**src/rtl/transpose_controller_if.sv**
```systemverilog
// Row-in / column-out handshakes plus the bank-side write and read ports of the
// transpose controller, bundled so the controller and its environment share one definition.
interface transpose_controller_if #(
   parameter int DATA_WIDTH = 16,
   parameter int NUM_PE     = 4,
   parameter int ADDR_WIDTH = 3
);
   logic                                 in_valid;
   logic                                 in_ready;
   logic [NUM_PE-1:0][DATA_WIDTH-1:0]    in_data;
   logic                                 out_valid;
   logic                                 out_ready;
   logic [NUM_PE-1:0][DATA_WIDTH-1:0]    out_data;
   logic                                 out_last;
   logic                                 wen;
   logic [NUM_PE-1:0][ADDR_WIDTH-1:0]    write_addr;
   logic [NUM_PE-1:0][DATA_WIDTH-1:0]    write_data;
   logic                                 ren;
   logic [NUM_PE-1:0][ADDR_WIDTH-1:0]    read_addr;
   logic [NUM_PE-1:0][DATA_WIDTH-1:0]    read_data;

   modport master (
      input  in_valid, in_data, out_ready, read_data,
      output in_ready, out_valid, out_data, out_last,
             wen, write_addr, write_data, ren, read_addr
   );

   modport slave (
      output in_valid, in_data, out_ready, read_data,
      input  in_ready, out_valid, out_data, out_last,
             wen, write_addr, write_data, ren, read_addr
   );
endinterface

```
**src/rtl/transpose_controller.sv**
```systemverilog
// Tile transpose sequencer: rows are written diagonally skewed across NUM_PE banks so each
// column reads back in one access; two ping-pong buffers and a 2-entry output FIFO.

// Per-bank rotation: write skew, read address skew and output lane un-rotation for one lane.
module transpose_lane #(
   parameter int DATA_WIDTH = 16,
   parameter int NUM_PE     = 4,
   parameter int ADDR_WIDTH = 3,
   parameter int LANE       = 0
) (
   input  logic [$clog2(NUM_PE)-1:0]         r,
   input  logic [$clog2(NUM_PE)-1:0]         c,
   input  logic [$clog2(NUM_PE)-1:0]         tag_c,
   input  logic                              wbuf,
   input  logic                              rbuf,
   input  logic [NUM_PE-1:0][DATA_WIDTH-1:0] in_data,
   input  logic [NUM_PE-1:0][DATA_WIDTH-1:0] read_data,
   output logic [ADDR_WIDTH-1:0]             write_addr,
   output logic [DATA_WIDTH-1:0]             write_data,
   output logic [ADDR_WIDTH-1:0]             read_addr,
   output logic [DATA_WIDTH-1:0]             col_elem
);
   localparam int CW = $clog2(NUM_PE);
   localparam logic [CW-1:0] ID = CW'(LANE);

   logic [CW-1:0] src_col;
   logic [CW-1:0] rd_row;
   logic [CW-1:0] bank_sel;

   // NUM_PE is a power of two, so the CW-bit subtract/add is the mod-NUM_PE rotation.
   assign src_col  = ID - r;
   assign rd_row   = ID - c;
   assign bank_sel = tag_c + ID;

   assign write_addr = {wbuf, r};
   assign write_data = in_data[src_col];
   assign read_addr  = {rbuf, rd_row};
   assign col_elem   = read_data[bank_sel];
endmodule

module transpose_controller #(
   parameter int DATA_WIDTH = 16,
   parameter int NUM_PE     = 4,
   parameter int ADDR_WIDTH = 3
) (
   input  logic                   clk,
   input  logic                   rst,
   transpose_controller_if.master bus
);
   localparam int CW = $clog2(NUM_PE);
   localparam logic [CW-1:0] LAST = CW'(NUM_PE - 1);

   typedef logic [NUM_PE-1:0][DATA_WIDTH-1:0] vec_t;

   logic [1:0]    full;
   logic [1:0]    full_nxt;
   logic          wbuf;
   logic          rbuf;
   logic [CW-1:0] r;
   logic [CW-1:0] c;
   logic [CW-1:0] tag_c;
   logic          tag_last;
   logic          inflight;

   logic [1:0]    fifo_cnt;
   logic          fifo_wp;
   logic          fifo_rp;
   vec_t          fifo_data [2];
   logic [1:0]    fifo_last;

   logic          pop;
   logic          wr_done;
   logic          rd_done;
   logic [2:0]    occ;

   vec_t                              col;
   logic [NUM_PE-1:0][ADDR_WIDTH-1:0] wa;
   logic [NUM_PE-1:0][ADDR_WIDTH-1:0] ra;
   vec_t                              wd;

   for (genvar g = 0; g < NUM_PE; g++) begin : g_lane
      transpose_lane #(
         .DATA_WIDTH (DATA_WIDTH),
         .NUM_PE     (NUM_PE),
         .ADDR_WIDTH (ADDR_WIDTH),
         .LANE       (g)
      ) u_lane (
         .r          (r),
         .c          (c),
         .tag_c      (tag_c),
         .wbuf       (wbuf),
         .rbuf       (rbuf),
         .in_data    (bus.in_data),
         .read_data  (bus.read_data),
         .write_addr (wa[g]),
         .write_data (wd[g]),
         .read_addr  (ra[g]),
         .col_elem   (col[g])
      );
   end

   assign bus.write_addr = wa;
   assign bus.write_data = wd;
   assign bus.read_addr  = ra;

   assign bus.in_ready = !full[wbuf];
   assign bus.wen      = bus.in_valid && !full[wbuf];

   assign bus.out_valid = (fifo_cnt != 2'd0);
   assign bus.out_data  = fifo_data[fifo_rp];
   assign bus.out_last  = fifo_last[fifo_rp];
   assign pop           = bus.out_valid && bus.out_ready;

   // Only issue a read when its column is guaranteed a FIFO slot on arrival.
   assign occ     = {1'b0, fifo_cnt} + {2'b0, inflight} - {2'b0, pop};
   assign bus.ren = full[rbuf] && (occ < 3'd2);

   assign wr_done = bus.wen && (r == LAST);
   assign rd_done = bus.ren && (c == LAST);

   // wr_done needs !full[wbuf] and rd_done needs full[rbuf], so they never hit the same buffer.
   always_comb begin
      full_nxt = full;
      if (wr_done) full_nxt[wbuf] = 1'b1;
      if (rd_done) full_nxt[rbuf] = 1'b0;
   end

   always_ff @(posedge clk or negedge rst) begin
      if (!rst) begin
         full     <= 2'b00;
         wbuf     <= 1'b0;
         rbuf     <= 1'b0;
         r        <= '0;
         c        <= '0;
      end else begin
         full <= full_nxt;
         if (bus.wen) begin
            r <= r + CW'(1);
            if (r == LAST) wbuf <= ~wbuf;
         end
         if (bus.ren) begin
            c <= c + CW'(1);
            if (c == LAST) rbuf <= ~rbuf;
         end
      end
   end

   // Issue tag travels alongside the registered bank read.
   always_ff @(posedge clk or negedge rst) begin
      if (!rst) begin
         inflight <= 1'b0;
         tag_c    <= '0;
         tag_last <= 1'b0;
      end else begin
         inflight <= bus.ren;
         if (bus.ren) begin
            tag_c    <= c;
            tag_last <= (c == LAST);
         end
      end
   end

   always_ff @(posedge clk or negedge rst) begin
      if (!rst) begin
         fifo_cnt  <= 2'd0;
         fifo_wp   <= 1'b0;
         fifo_rp   <= 1'b0;
         fifo_last <= 2'b00;
      end else begin
         fifo_cnt <= fifo_cnt + {1'b0, inflight} - {1'b0, pop};
         if (inflight) begin
            fifo_last[fifo_wp] <= tag_last;
            fifo_wp            <= ~fifo_wp;
         end
         if (pop) fifo_rp <= ~fifo_rp;
      end
   end

   always_ff @(posedge clk) begin
      if (inflight) fifo_data[fifo_wp] <= col;
   end
endmodule

```
**src/flat_wrapper.sv**
```systemverilog
// flat-port wrapper written by rule: the top's interface ports become plain ports
module transpose_controller_flat 
#(
   parameter int DATA_WIDTH = 16,
   parameter int NUM_PE     = 4,
   parameter int ADDR_WIDTH = 3
)
  (clk, rst, bus_in_valid, bus_in_data, bus_out_ready, bus_read_data, bus_in_ready, bus_out_valid, bus_out_data, bus_out_last, bus_wen, bus_write_addr, bus_write_data, bus_ren, bus_read_addr);
  transpose_controller_if #(.DATA_WIDTH(DATA_WIDTH), .NUM_PE(NUM_PE), .ADDR_WIDTH(ADDR_WIDTH)) bus_i ();
  input  logic clk;
  input  logic rst;
  input wire logic [$bits(bus_i.in_valid)-1:0] bus_in_valid;
  input wire logic [$bits(bus_i.in_data)-1:0] bus_in_data;
  input wire logic [$bits(bus_i.out_ready)-1:0] bus_out_ready;
  input wire logic [$bits(bus_i.read_data)-1:0] bus_read_data;
  output wire logic [$bits(bus_i.in_ready)-1:0] bus_in_ready;
  output wire logic [$bits(bus_i.out_valid)-1:0] bus_out_valid;
  output wire logic [$bits(bus_i.out_data)-1:0] bus_out_data;
  output wire logic [$bits(bus_i.out_last)-1:0] bus_out_last;
  output wire logic [$bits(bus_i.wen)-1:0] bus_wen;
  output wire logic [$bits(bus_i.write_addr)-1:0] bus_write_addr;
  output wire logic [$bits(bus_i.write_data)-1:0] bus_write_data;
  output wire logic [$bits(bus_i.ren)-1:0] bus_ren;
  output wire logic [$bits(bus_i.read_addr)-1:0] bus_read_addr;
  assign bus_i.in_valid = bus_in_valid;
  assign bus_i.in_data = bus_in_data;
  assign bus_i.out_ready = bus_out_ready;
  assign bus_i.read_data = bus_read_data;
  assign bus_in_ready = bus_i.in_ready;
  assign bus_out_valid = bus_i.out_valid;
  assign bus_out_data = bus_i.out_data;
  assign bus_out_last = bus_i.out_last;
  assign bus_wen = bus_i.wen;
  assign bus_write_addr = bus_i.write_addr;
  assign bus_write_data = bus_i.write_data;
  assign bus_ren = bus_i.ren;
  assign bus_read_addr = bus_i.read_addr;
  transpose_controller #(.DATA_WIDTH(DATA_WIDTH), .NUM_PE(NUM_PE), .ADDR_WIDTH(ADDR_WIDTH)) u_core (.clk(clk), .rst(rst), .bus(bus_i));
endmodule
```
**config.mk**
```make
export PLATFORM = ihp-sg13g2
export DESIGN_NAME = transpose_controller_flat
export DESIGN_NICKNAME = d
export VERILOG_FILES = /design/src/rtl/transpose_controller_if.sv /design/src/rtl/transpose_controller.sv /design/src/flat_wrapper.sv
export SDC_FILE = /design/constraint.sdc
export NUM_CORES = 1
export LEC_CHECK = 0
export BUFFER_PORTS_ARGS = -buffer_cell sg13g2_buf_1
export CAP_MARGIN = 20
export CORE_UTILIZATION = 38
export CTS_BUF_LIST = sg13g2_buf_8
export DETAILED_ROUTE_END_ITERATION = 8
export PLACE_DENSITY = 0.62
export SLEW_MARGIN = 20
export SYNTH_ARGS = -nofsm -noshare
export SYNTH_HDL_FRONTEND = slang
export SYNTH_SLANG_ARGS = --single-unit
```
**constraint.sdc**
```tcl
create_clock -name clk -period 1.55 [get_ports clk]
set_input_delay 0.0775 -clock clk [delete_from_list [all_inputs] [get_ports clk]]
set_output_delay 0.0775 -clock clk [all_outputs]
set_load 0.005 [all_outputs]
```
Yosys cells after proc, flatten, opt, wreduce, memory -nomap -nowiden
Memory sizes are Yosys's and may differ from the RTL's. Index checks and enable logic that the tools add are counted.

Output and inout port bits: 157. Bits in writable memories: 128. Logic and storage cells: 100. Memories: 1. Register bits after elaboration: 18.

$add $sub $neg: 17. Reduce and logical (&&, ||, !) cells: 12. Order comparisons: 16. Bitwise operators: 7. Eq/ne operators: 2. Multiplexer cells: 33.

Memory list: u_core.fifo_data (words 2, width 64, rd ports 1, clocked after memory_dff 0, write ports 1, RTL line transpose_controller.sv:68) `vec_t fifo_data [2];`.

Operators by type and width (number): $bmux 16 s2 (8); $mux 16 (8); $lt 2x3->1 const B (8); $mux 1 (11); $logic_and 1x1->1 (8); $lt 1x2->1 const B (4); $sub 1x2->2 const A (4); $sub 2x2->2 const A (4); $add 2x1->2 const B (3); $add 2x2->2 const B (2); $eq 2x2->1 const B (2); $mux 2 (2); $not 1->1 (4); $reduce_and 2->1 (2); $add 2x1->3 (1); $demux 1 s1 (3); $ge 1x1->1 const B (3); $lt 3x2->1 const B (1); $sub 3x1->3 (1); $add 2x1->2 (1); $and 2x2->2 (1); $bwmux 2 (1); $not 2->2 (1); $or 2x2->2 (1); 3 further kinds (3).

Logic depth before layout (Yosys ltp)
Gate-level depths: netlist of run 1.

Depth after elaboration: 8. Gate-level depth with buffers: 6. Depth with buffers taken out: 4.

Cells and area by module
From an unflattened synthesis of run 1, not the netlist that was laid out.

Cell total of the unflattened synthesis: 604. Area, all modules: 17657.7 µm².

By module, submodules not included: transpose_controller (area each 11559.5 µm², instances 1, cells an instance 420); transpose_lane at u_core.g_lane[1].u_lane (area each 1562.2 µm², instances 1, cells an instance 46); transpose_lane at u_core.g_lane[0].u_lane (area each 1527.7 µm², instances 1, cells an instance 46); transpose_lane at u_core.g_lane[2].u_lane (area each 1509.6 µm², instances 1, cells an instance 46); transpose_lane at u_core.g_lane[3].u_lane (area each 1498.7 µm², instances 1, cells an instance 46).

Worst setup path after synthesis of run 1
OpenSTA, ideal clock, no wires.

Kind: register -> register. From: reg u_core.inflight. To: reg u_core.tag_c[1]. Period minus slack after synthesis: 0.968 ns. Setup slack: 0.582 ns. Stages on the path, launching flop included: 7. Data required time: 1.431 ns. Arrival time: 0.849 ns. Cells stage by stage: dfrbpq_1 buf_8 nor2b_2 mux2_2 and2_1 buf_8 mux2_1.

Cells in the longest elaborated chain, start to end: 4.

RTL lines: from (decl) (RTL line transpose_controller.sv:63) `logic inflight;`; from (signal assigned) (RTL line transpose_controller.sv:155) `inflight <= bus.ren;`; $add 2x1->3 (RTL line transpose_controller.sv:115) `assign occ = {1'b0, fifo_cnt} + {2'b0, inflight} - {2'b0, pop};`; $sub 3x1->3 (RTL line transpose_controller.sv:115); $lt 3x2->1 (RTL line transpose_controller.sv:116) `assign bus.ren = full[rbuf] && (occ < 3'd2);`; $logic_and 1x1->1 (RTL line transpose_controller.sv:116); net bus_ren (RTL line flat_wrapper.sv:23) `output wire logic [$bits(bus_i.ren)-1:0] bus_ren;`; to (signal assigned) (RTL line transpose_controller.sv:152) `tag_c <= '0;`; to (signal assigned) (RTL line transpose_controller.sv:157) `tag_c <= c;`; to (decl) (RTL line transpose_controller.sv:61) `logic [CW-1:0] tag_c;`.

The timed path passes the listed nets, and every way through them passes these cells. A chain may end at the register's enable or synchronous reset.

Worst setup path in the final report of run 1
From: reg u_core.r[1]. To: out bus_write_data[39].

Cells in the longest elaborated chain, start to end: 3.

RTL lines: from (decl) (RTL line transpose_controller.sv:59) `logic [CW-1:0] r;`; from (signal assigned) (RTL line transpose_controller.sv:138) `r <= r + CW'(1);`; $sub 2x2->2 (RTL line transpose_controller.sv:31) `assign src_col = ID - r;`; $bmux 16 s2 (RTL line transpose_controller.sv:36) `assign write_data = in_data[src_col];`; $mux 16 (implied by the code) (RTL line transpose_controller.sv:36); to (decl) (RTL line flat_wrapper.sv:22) `output wire logic [$bits(bus_i.write_data)-1:0] bus_write_data;`.

Every way passes these cells. The select of a mux whose other input is x is not followed.

==> results.toml, run 1 <==
[die]
die_area_um2 = 59820
fp.dieW_um = 244.6
n_tap_cell = 0
die_h_um = 244.6
core-area_um2 = 43510
pin_count = 289
start_util_pct = 38.37
num_rows = 55

[clock_tree]
cts_setup_buffers = 0
tritoncts = "built"
cts_num_sinks = 146
clkTransAtPathRegs_ps = 30
h-tree-depth = 5
numCtsBuffers = 49
clock-root-buffer = "buf_8"
clock_latency_ps = 300
cts.path.max_buffers = 3

[detailed_routing]
wirelength_um = 40560
postRouteAntennaNets = 0
routed_via_density = 5.512
route.detailed.drc = 0
dr_total_vias = 6780
drt_iter0_drc = 286
wire_per_inst_um = 32.97
dr.pass1.iters = 4

[setup_path]
critPathLaunch = "u_core.r[1]"
reg2reg_from = "u_core.tag_c[1]"
critPathMaxFanout = 8
crit_top_cell = "mux2_1"
crit_chain = "buf_4 -> buf_2 -> mux2_1 -> mux2_1 -> buf_1"
r2r_cells = 5
critPathArrivalTime_ps = 1360
endpoint_kind = "output port"
crit_type = "reg -> out"
timing.rr.end = "u_core.fifo_data[0][59]"
cpMaxStageDelayCell = "dfrbpq_1"
rrSetupSlack_ps = 390
critPathMaxStageDelay_ps = 280
crit_required_ps = 1470
endpoint = "bus_write_data[39]"
start_kind = "flop"

[timing]
whs_ps = 22.89
period_needed_ps = 1442
slew_headroom_pct = 89.88
hold_viol_final = 0
worst_slack_ps = 107.8
slew_violations = 0
rsz0062_at_grt = "false"
fin_skew_ps = 6.736
setup_viol = 0
finalCritPeriodShare_pct = 93.04
worst_slew_pin_slew_ps = 253.8
setup_tns_ps = 0
fmax_mhz = 693.4
drv_fanout = 1

[pwr]
cellPowerDensity_nw_per_um2 = 1071
p_leak_uw = 1.543
vdd_drop_max_mv = 24.94

[worst_hold_path]
hp-class = "in -> reg"

[global_routing]
grt_pass1_wl_um = 58650
grt_max_degree = 17
overflow = 0
grt_pass1_vias = 7679
antenna_found_initial = 0
track_usage_pct = 8.926

[place]
place.gp.congestion = 0.6999
numPortBuffers = 288
post-place-cells = 1166
dp_hpwl_um = 34590
place_ws_ps = 363.7

[cells_and_area]
layout.nets = 1350
fin_cells = 1230
most-common-layout-cells = "mux2_1, buf_1, dfrbpq_1"
diodes = 0
syn_to_final_growth_pct = 25.50
drive_gt1_share_pct = 6.748
n_fill_cell = 2507
final_common_cell = "mux2_1"

[status]
violations = "fanout limit"
status = "complete, but fails checks"

[synth]
yosysUniqueCellTypes = 27
synth-seq-cells = 146
ys_seq_area_share_pct = 42.85
syn_avg_cell_area_um2 = 22.93
yosys_warnings = 1
ys.flop_type = "dfrbpq_1"
synthCells = 728
netlist_area_um2 = 16690

[flow_run]
max_cap_viol_count = 0
where the power goes:
group          internal (uW)  switching [uW]
Sequential              7830             726
Clock                   2340            1220
Combinational           5910            4410
Total                  16100            6360
logic make-up after synthesis:
logic type      synth area share [%]
simple gates                   1.511
compound gates                0.4667
mux                            49.25
buf+inv                        5.011
flops                          42.85
xor+xnor                      0.8696
other cells                  0.04348
worst max-delay path, delay by kind of cell, from the launching register on:
| family | cells | cell delay (ps) |
|---|---|---|
| flip-flops | 1 | 280 |
| multiplexers | 2 | 340 |
| buffers and inverters | 3 | 440 |
sequential cells by signal, summed over array words and instances, names as in the netlist:
register and flops:
u_core.fifo_data 128, u_core.c 2, u_core.fifo_cnt 2, u_core.fifo_last 2, u_core.full 2, u_core.r 2
u_core.tag_c 2, u_core.fifo_rp 1, u_core.fifo_wp 1, u_core.inflight 1, u_core.rbuf 1, u_core.tag_last 1
u_core.wbuf 1
through the flow:
stage	utilization (%)	power [uW]	cell area, um^2
floorplan	-	15820	17610
global placement	45.26	19010	19690
detailed placement	45.26	19080	19690
CTS	48.13	22700	20940
global route	48.15	23790	20950
finish	48.15	22450	20950
Yosys cell counts (2+ instances only):
cell type | instances | area share [%]
mux2_1 | 452 | 49
dfrbpq_1 | 146 | 43
buf_1 | 30 | 1.3
buf_2 | 23 | 1.3
buf_4 | 15 | 1.3
inv_1 | 8 | 0.26
xnor2_1 | 8 | 0.70
nand2_1 | 7 | 0.30
buf_8 | 6 | 0.85
o21ai_1 | 4 | 0.22
a22oi_1 | 3 | 0.19
nand2b_1 | 3 | 0.16
nand3_1 | 3 | 0.16
nand4_1 | 3 | 0.20
and2_1 | 2 | 0.11
nor2_1 | 2 | 0.087
nor2b_2 | 2 | 0.15
xor2_1 | 2 | 0.17
how the worst min path moves through the flow:
stage	startpoint	endpoint	slack, ps	depth (start not counted)
final	bus_out_ready	u_core.fifo_rp	20	3
after global routing	bus_out_ready	u_core.fifo_rp	10	3
after CTS	bus_out_ready	u_core.fifo_rp	3	3
after detailed placement	u_core.rbuf	u_core.rbuf	280	1
after global placement	u_core.rbuf	u_core.rbuf	270	1
after floorplan	rst	u_core.c[0]	170	0
layer usage:
metal,global-route usage [%],routed length (um)
Metal3,15.02,18440
Metal2,21.17,21730
Metal5,0,29
Metal4,0.08036,355
final cells by class:
| class | instances | area (um^2) | area share (%) |
|---|---|---|---|
| tie cells | 128 | 929.0 | 4.434 |
| clock buffers | 49 | 1156 | 5.517 |
| flip-flops and latches | 146 | 7154 | 34.15 |
| multi-input cells | 498 | 8696 | 41.51 |
| repair buffers | 386 | 2887 | 13.78 |
| inverters | 9 | 50.80 | 0.2425 |
| clock inverters | 14 | 76.20 | 0.3638 |
repair_timing:
item / 4_1_cts / 5_1_grt
hold buffers: 1 / 0
gates resized for setup: 0 / 4
setup endpoints to repair: 0 / 30
endpoints found under the hold margin: 2 / 0
No activity file was read; power rests on OpenSTA's default activity.
==> run 2: changes to the inputs <==
--- a/config.mk
+++ b/config.mk
@@ -12,5 +12,4 @@
 export DETAILED_ROUTE_END_ITERATION = 8
 export PLACE_DENSITY = 0.62
-export SLEW_MARGIN = 20
 export SYNTH_ARGS = -nofsm -noshare
 export SYNTH_HDL_FRONTEND = slang
==> constraint.sdc (replaced) <==
create_clock -name clk -period 1.8 [get_ports clk]
set_input_delay 0 -clock clk [delete_from_list [all_inputs] [get_ports clk]]
set_output_delay 0 -clock clk [all_outputs]
set_load 0.005 [all_outputs]
==> run 2 against run 1 <==
Count of clock-buffer cells in the layout did not move. Clock power fell by 14%. Sequential share of layout area rose by 0.051 points. Cell area decreased by 0.17%. Total power down 14%. Utilization shrank 0.083 points. Combinational power decreased by 15%. Cell count shrank 0.49%. Critical path type unchanged. First-iteration DRC count is 5.2% lower. The run still ends with fanout limit unresolved.
==> results.toml, run 2 (synthesis gave the netlist of run 1 again) <==
[detailed_routing]
postRouteAntennaNets = 0
dr.pass1.iters = 4
wire_per_inst_um = 33.19
route.detailed.drc = 0
routed_via_density = 5.488
wirelength_um = 40620
dr_total_vias = 6717
drt_iter0_drc = 271

[setup_path]
crit_type = "reg -> out"
critPathMaxFanout = 8
r2r_cells = 4
start_kind = "flop"
cp_num_cells = 5
crit_top_cell = "buf_1"
cpMaxStageDelayCell = "dfrbpq_1"
critPathArrivalTime_ps = 1510
crit_required_ps = 1800
cp_num_buf_inv = 3
cp_top_family = "buffers and inverters"
endpoint_kind = "output port"
crit_chain = "buf_1 -> buf_1 -> mux2_1 -> mux2_1 -> buf_1"
critPathMaxStageDelay_ps = 270

[timing]
worst_slack_ps = 294.9
whs_ps = 132.0
drv_fanout = 1
setup_viol = 0
fin_skew_ps = 4.259
period_needed_ps = 1505
rsz0062_at_grt = "false"
finalCritPeriodShare_pct = 83.62
slew_violations = 0
setup_tns_ps = 0
fmax_mhz = 664.4
hold_viol_final = 0
slew_headroom_pct = 88.56
worst_slew_pin_slew_ps = 286.9

[die]
start_util_pct = 38.37
core-area_um2 = 43510
die_area_um2 = 59820
fp.dieW_um = 244.6
num_rows = 55
pin_count = 289
die_h_um = 244.6
n_tap_cell = 0

[cells_and_area]
regMostFlops = "u_core.fifo_data"
layout.nets = 1344
syn_to_final_growth_pct = 25.28
drive_gt1_share_pct = 5.801
finalInstanceArea_um2 = 20910
diodes = 0
finish.utilization_pct = 48.07
final_common_cell = "mux2_1"
largest_reg_flops = 128
n_fill_cell = 2501
most-common-layout-cells = "mux2_1, buf_1, dfrbpq_1"

[global_routing]
grt_pass1_vias = 7564
overflow = 0
antenna_found_initial = 0
track_usage_pct = 8.889
grt_pass1_wl_um = 58150
grt_max_degree = 17

[status]
violations = "fanout limit"
status = "complete, but fails checks"

[clock_tree]
clock-root-buffer = "buf_8"
tritoncts = "built"
cts_setup_buffers = 0
cts_num_sinks = 146
cts.path.max_buffers = 3
clock_latency_ps = 300
numCtsBuffers = 49
clkTransAtPathRegs_ps = 30
h-tree-depth = 5

[pwr]
vdd_drop_max_mv = 8.706
p_leak_uw = 1.545
cellPowerDensity_nw_per_um2 = 917.7

[place]
post_dp_cell_area_um2 = 19630
place.gp.congestion = 0.6854
dp_hpwl_um = 34490
place_ws_ps = 522.1
numPortBuffers = 288

[worst_hold_path]
hp-class = "in -> reg"
holdPathStages = 4

[flow_run]
max_cap_viol_count = 0
==> run 2: changes by cell type in the layout (fill, tap and decap cells not counted), sizes merged <==
cell	change
dlygate4sd3	+2
buf	-8
==> run 2: worst min-delay path, stage by stage <==
cell and delay [ps]:
buf_1 60, mux2_1 110, mux2_1 110, mux2_1 90
==> run 2: final timing paths <==
| kind | to | start | slack [ps] |
|---|---|---|---|
| max in group asynchronous | u_core.r[1] | rst | 1060 |
| min in group asynchronous | u_core.fifo_cnt[0] | rst | 330 |
| setup reg to reg | u_core.fifo_data[0][31] | u_core.inflight | 550 |
| hold reg to reg | u_core.fifo_wp | u_core.fifo_wp | 290 |
| setup / recovery | bus_write_data[62] | u_core.r[1] | 290 |
| hold / removal | u_core.fifo_data[0][42] | bus_read_data[10] | 130 |
==> run 2: area by class of cell <==
class | instances | area, um^2 | area share [%]
timing repair buffer | 380 | 2852 | 13.64
tie | 128 | 929.0 | 4.442
clock buffer | 49 | 1156 | 5.527
clock inverter | 14 | 76.20 | 0.3644
inverter | 9 | 50.80 | 0.2429
multi-input combinational | 498 | 8696 | 41.58
sequential | 146 | 7152 | 34.20
==> run 2: where the power goes <==
part / switching [uW] / total [uW] / internal, uW
Combinational: 3710 / 8760 / 5050
Sequential: 626 / 7370 / 6740
Clock: 1050 / 3060 / 2010
Total: 5390 / 19200 / 13800
==> run 2: timing repair <==
| item | in CTS | in global routing |
|---|---|---|
| resized for setup | 0 | 0 |
| hold buffers | 3 | 0 |
| endpoints found under the hold margin | 12 | 0 |
==> run 2: per-stage QoR <==
step           std cells  power (uW)
4_1_cts             1224       19460
5_1_grt             1224       20370
6_report            1224       19190
3_5_place_dp        1158       16330
2_1_floorplan        855       13630
3_3_place_gp        1158       16300
==> run 2: metal layers <==
| layer | global-route usage [%] | wire (um) | vias up |
|---|---|---|---|
| Metal3 | 14.66 | 18220 | 59 |
| Metal1 | - | - | 3605 |
| Metal5 | 0 | 0 | - |
| Metal2 | 21.45 | 21720 | 3053 |
| Metal4 | 0.08767 | 674 | 0 |
==> run 3: changes to the inputs <==
- PLACE_DENSITY: 0.62 -> 0.64
- clock period: 1.8 -> 1.3 ns (I/O delays scaled with it)
==> run 3 against run 2 <==
The flow still finishes with violations (fanout limit). Cell count up 0.65%. Cell area up 1.6%. Clock power up 40%. Utilization up 0.75 points. Global-route usage down 0.23 points. Total power up 41%. Flip-flop and latch count unchanged. Count of clock-buffer cells in the layout unchanged. First-iteration DRC count down 14%. Critical path type unchanged. Highest routed layer unchanged.
==> results.toml, run 3 (synthesis gave the netlist of run 1 again) <==
[global_routing]
track_usage_pct = 8.659
metal2_usage_pct = 20.19
grt.busiest_layer = "Metal2"
grt_max_degree = 17
overflow = 0
grtUsagemetal4_pct = 0
use_metal3_pct = 14.91
grt_pass1_vias = 7553
antenna_found_initial = 0
grt_pass1_wl_um = 57200

[clock_tree]
clock-root-buffer = "buf_8"
cts.path.max_buffers = 3
cts_num_sinks = 146
clock_latency_ps = 310
numCtsBuffers = 49
tritoncts = "built"
h-tree-depth = 5
clkTransAtPathRegs_ps = 30

[place]
numPortBuffers = 288
place.gp.congestion = 0.6499
post-place-cells = 1165
dp_hpwl_um = 33430

[setup_path]
crit_chain = "buf_2 -> buf_4 -> mux2_1 -> mux2_1 -> buf_1"
rrSetupSlack_ps = 110
reg2reg_from = "u_core.tag_c[1]"
endpoint_kind = "output port"
critPathMaxStageDelay_ps = 220
r2r_cells = 6
critPathMaxFanout = 8
cpMaxStageDelayCell = "dfrbpq_2"
crit_type = "reg -> out"
start_kind = "flop"
critPathArrivalTime_ps = 1200
crit_top_cell = "mux2_1"
crit_required_ps = 1300
critPathLaunch = "u_core.r[1]"

[cells_and_area]
fin_cells = 1232
layout.nets = 1352
finish.utilization_pct = 48.82
syn_to_final_growth_pct = 27.25
drive_gt1_share_pct = 8.766
diodes = 0
regMostFlops = "u_core.fifo_data"
final_common_cell = "mux2_1"
largest_reg_flops = 128
most-common-layout-cells = "mux2_1, buf_1, dfrbpq_1"

[timing]
finalCritPeriodShare_pct = 92.48
rsz0062_at_grt = "false"
worst_slew_pin_slew_ps = 298.0
fmax_mhz = 831.8
period_needed_ps = 1202
hold_viol_final = 0
drv_fanout = 1
setup_tns_ps = 0
whs_ps = 42.68
slew_headroom_pct = 88.11
slew_violations = 0
fin_skew_ps = 10.62
setup_viol = 0

[die]
fp.dieW_um = 244.6
start_util_pct = 38.37
core-area_um2 = 43510
die_area_um2 = 59820
n_tap_cell = 0
die_h_um = 244.6
pin_count = 289
num_rows = 55

[pwr]
p_leak_uw = 1.536
cellPowerDensity_nw_per_um2 = 1278
vdd_drop_max_mv = 17.51
total_power_uw = 27160

[detailed_routing]
wirelength_um = 39750
drt_iter0_drc = 234
dr_total_vias = 6632
wire_per_inst_um = 32.26
postRouteAntennaNets = 0
routed_via_density = 5.383
route.detailed.drc = 0
dr.pass1.iters = 4

[worst_hold_path]
hp-class = "in -> async"

[status]
violations = "fanout limit"
status = "complete, but fails checks"

[flow_run]
max_cap_viol_count = 0
[run 3: changes by cell type in the layout (fill, tap and decap cells not counted)]
cell and delta:
buf_1 -24, dfrbpq_1 -3, buf_2 +14, dlygate4sd3_1 -1
and2_1 -1, dfrbpq_2 +3, and2_2 +1, buf_4 +7
buf_8 +12
[run 3: critical path: cells and delay by family (launching register included)]
family	cells	cell delay [ps]
buffers and inverters	3	360
multiplexers	2	300
flip-flops	1	220
[run 3: final timing paths]
path / to
worst max-delay path: bus_write_data[26]
worst max register to register: u_core.fifo_data[0][24]
worst min register to register: u_core.fifo_wp
worst min-delay path: u_core.fifo_cnt[0]
max in group asynchronous: u_core.tag_last
min in group clk: u_core.fifo_data[0][51]
[run 3: repair_timing]
action	in CTS	in global routing
hold buffers	2	0
setup buffers	0	2
setup endpoints to repair	42	61
gates resized for setup	4	10
hold endpoints to repair	8	0
[run 3: power breakdown]
group / internal, uW / switching (uW) / total, uW
logic: 7440 / 5210 / 12700
registers: 9340 / 885 / 10200
clock network: 2790 / 1480 / 4270
total: 19600 / 7580 / 27200
[run 3: metrics by stage]
stage	worst slack (ps)	cell area (um^2)
2_1_floorplan	332.2	17610
3_3_place_gp	128.3	19910
3_5_place_dp	18.95	19920
4_1_cts	3.943	21190
5_1_grt	0.5758	21240
6_report	97.82	21240
[run 3: area by class of cell]
class                      count  area (um^2)
clock buffer                  49         1156
clock inverter                14        76.20
fill                        2477        22270
multi-input combinational    498         8698
sequential                   146         7158
tie                          128        929.0
inverter                       9        50.80
timing repair buffer         388         3173
[run 3: routing by layer]
metal	vias up	wire length, um
Metal1	3615	-
Metal2	2981	20560
Metal3	36	18930
Metal4	0	258
Metal5	-	0
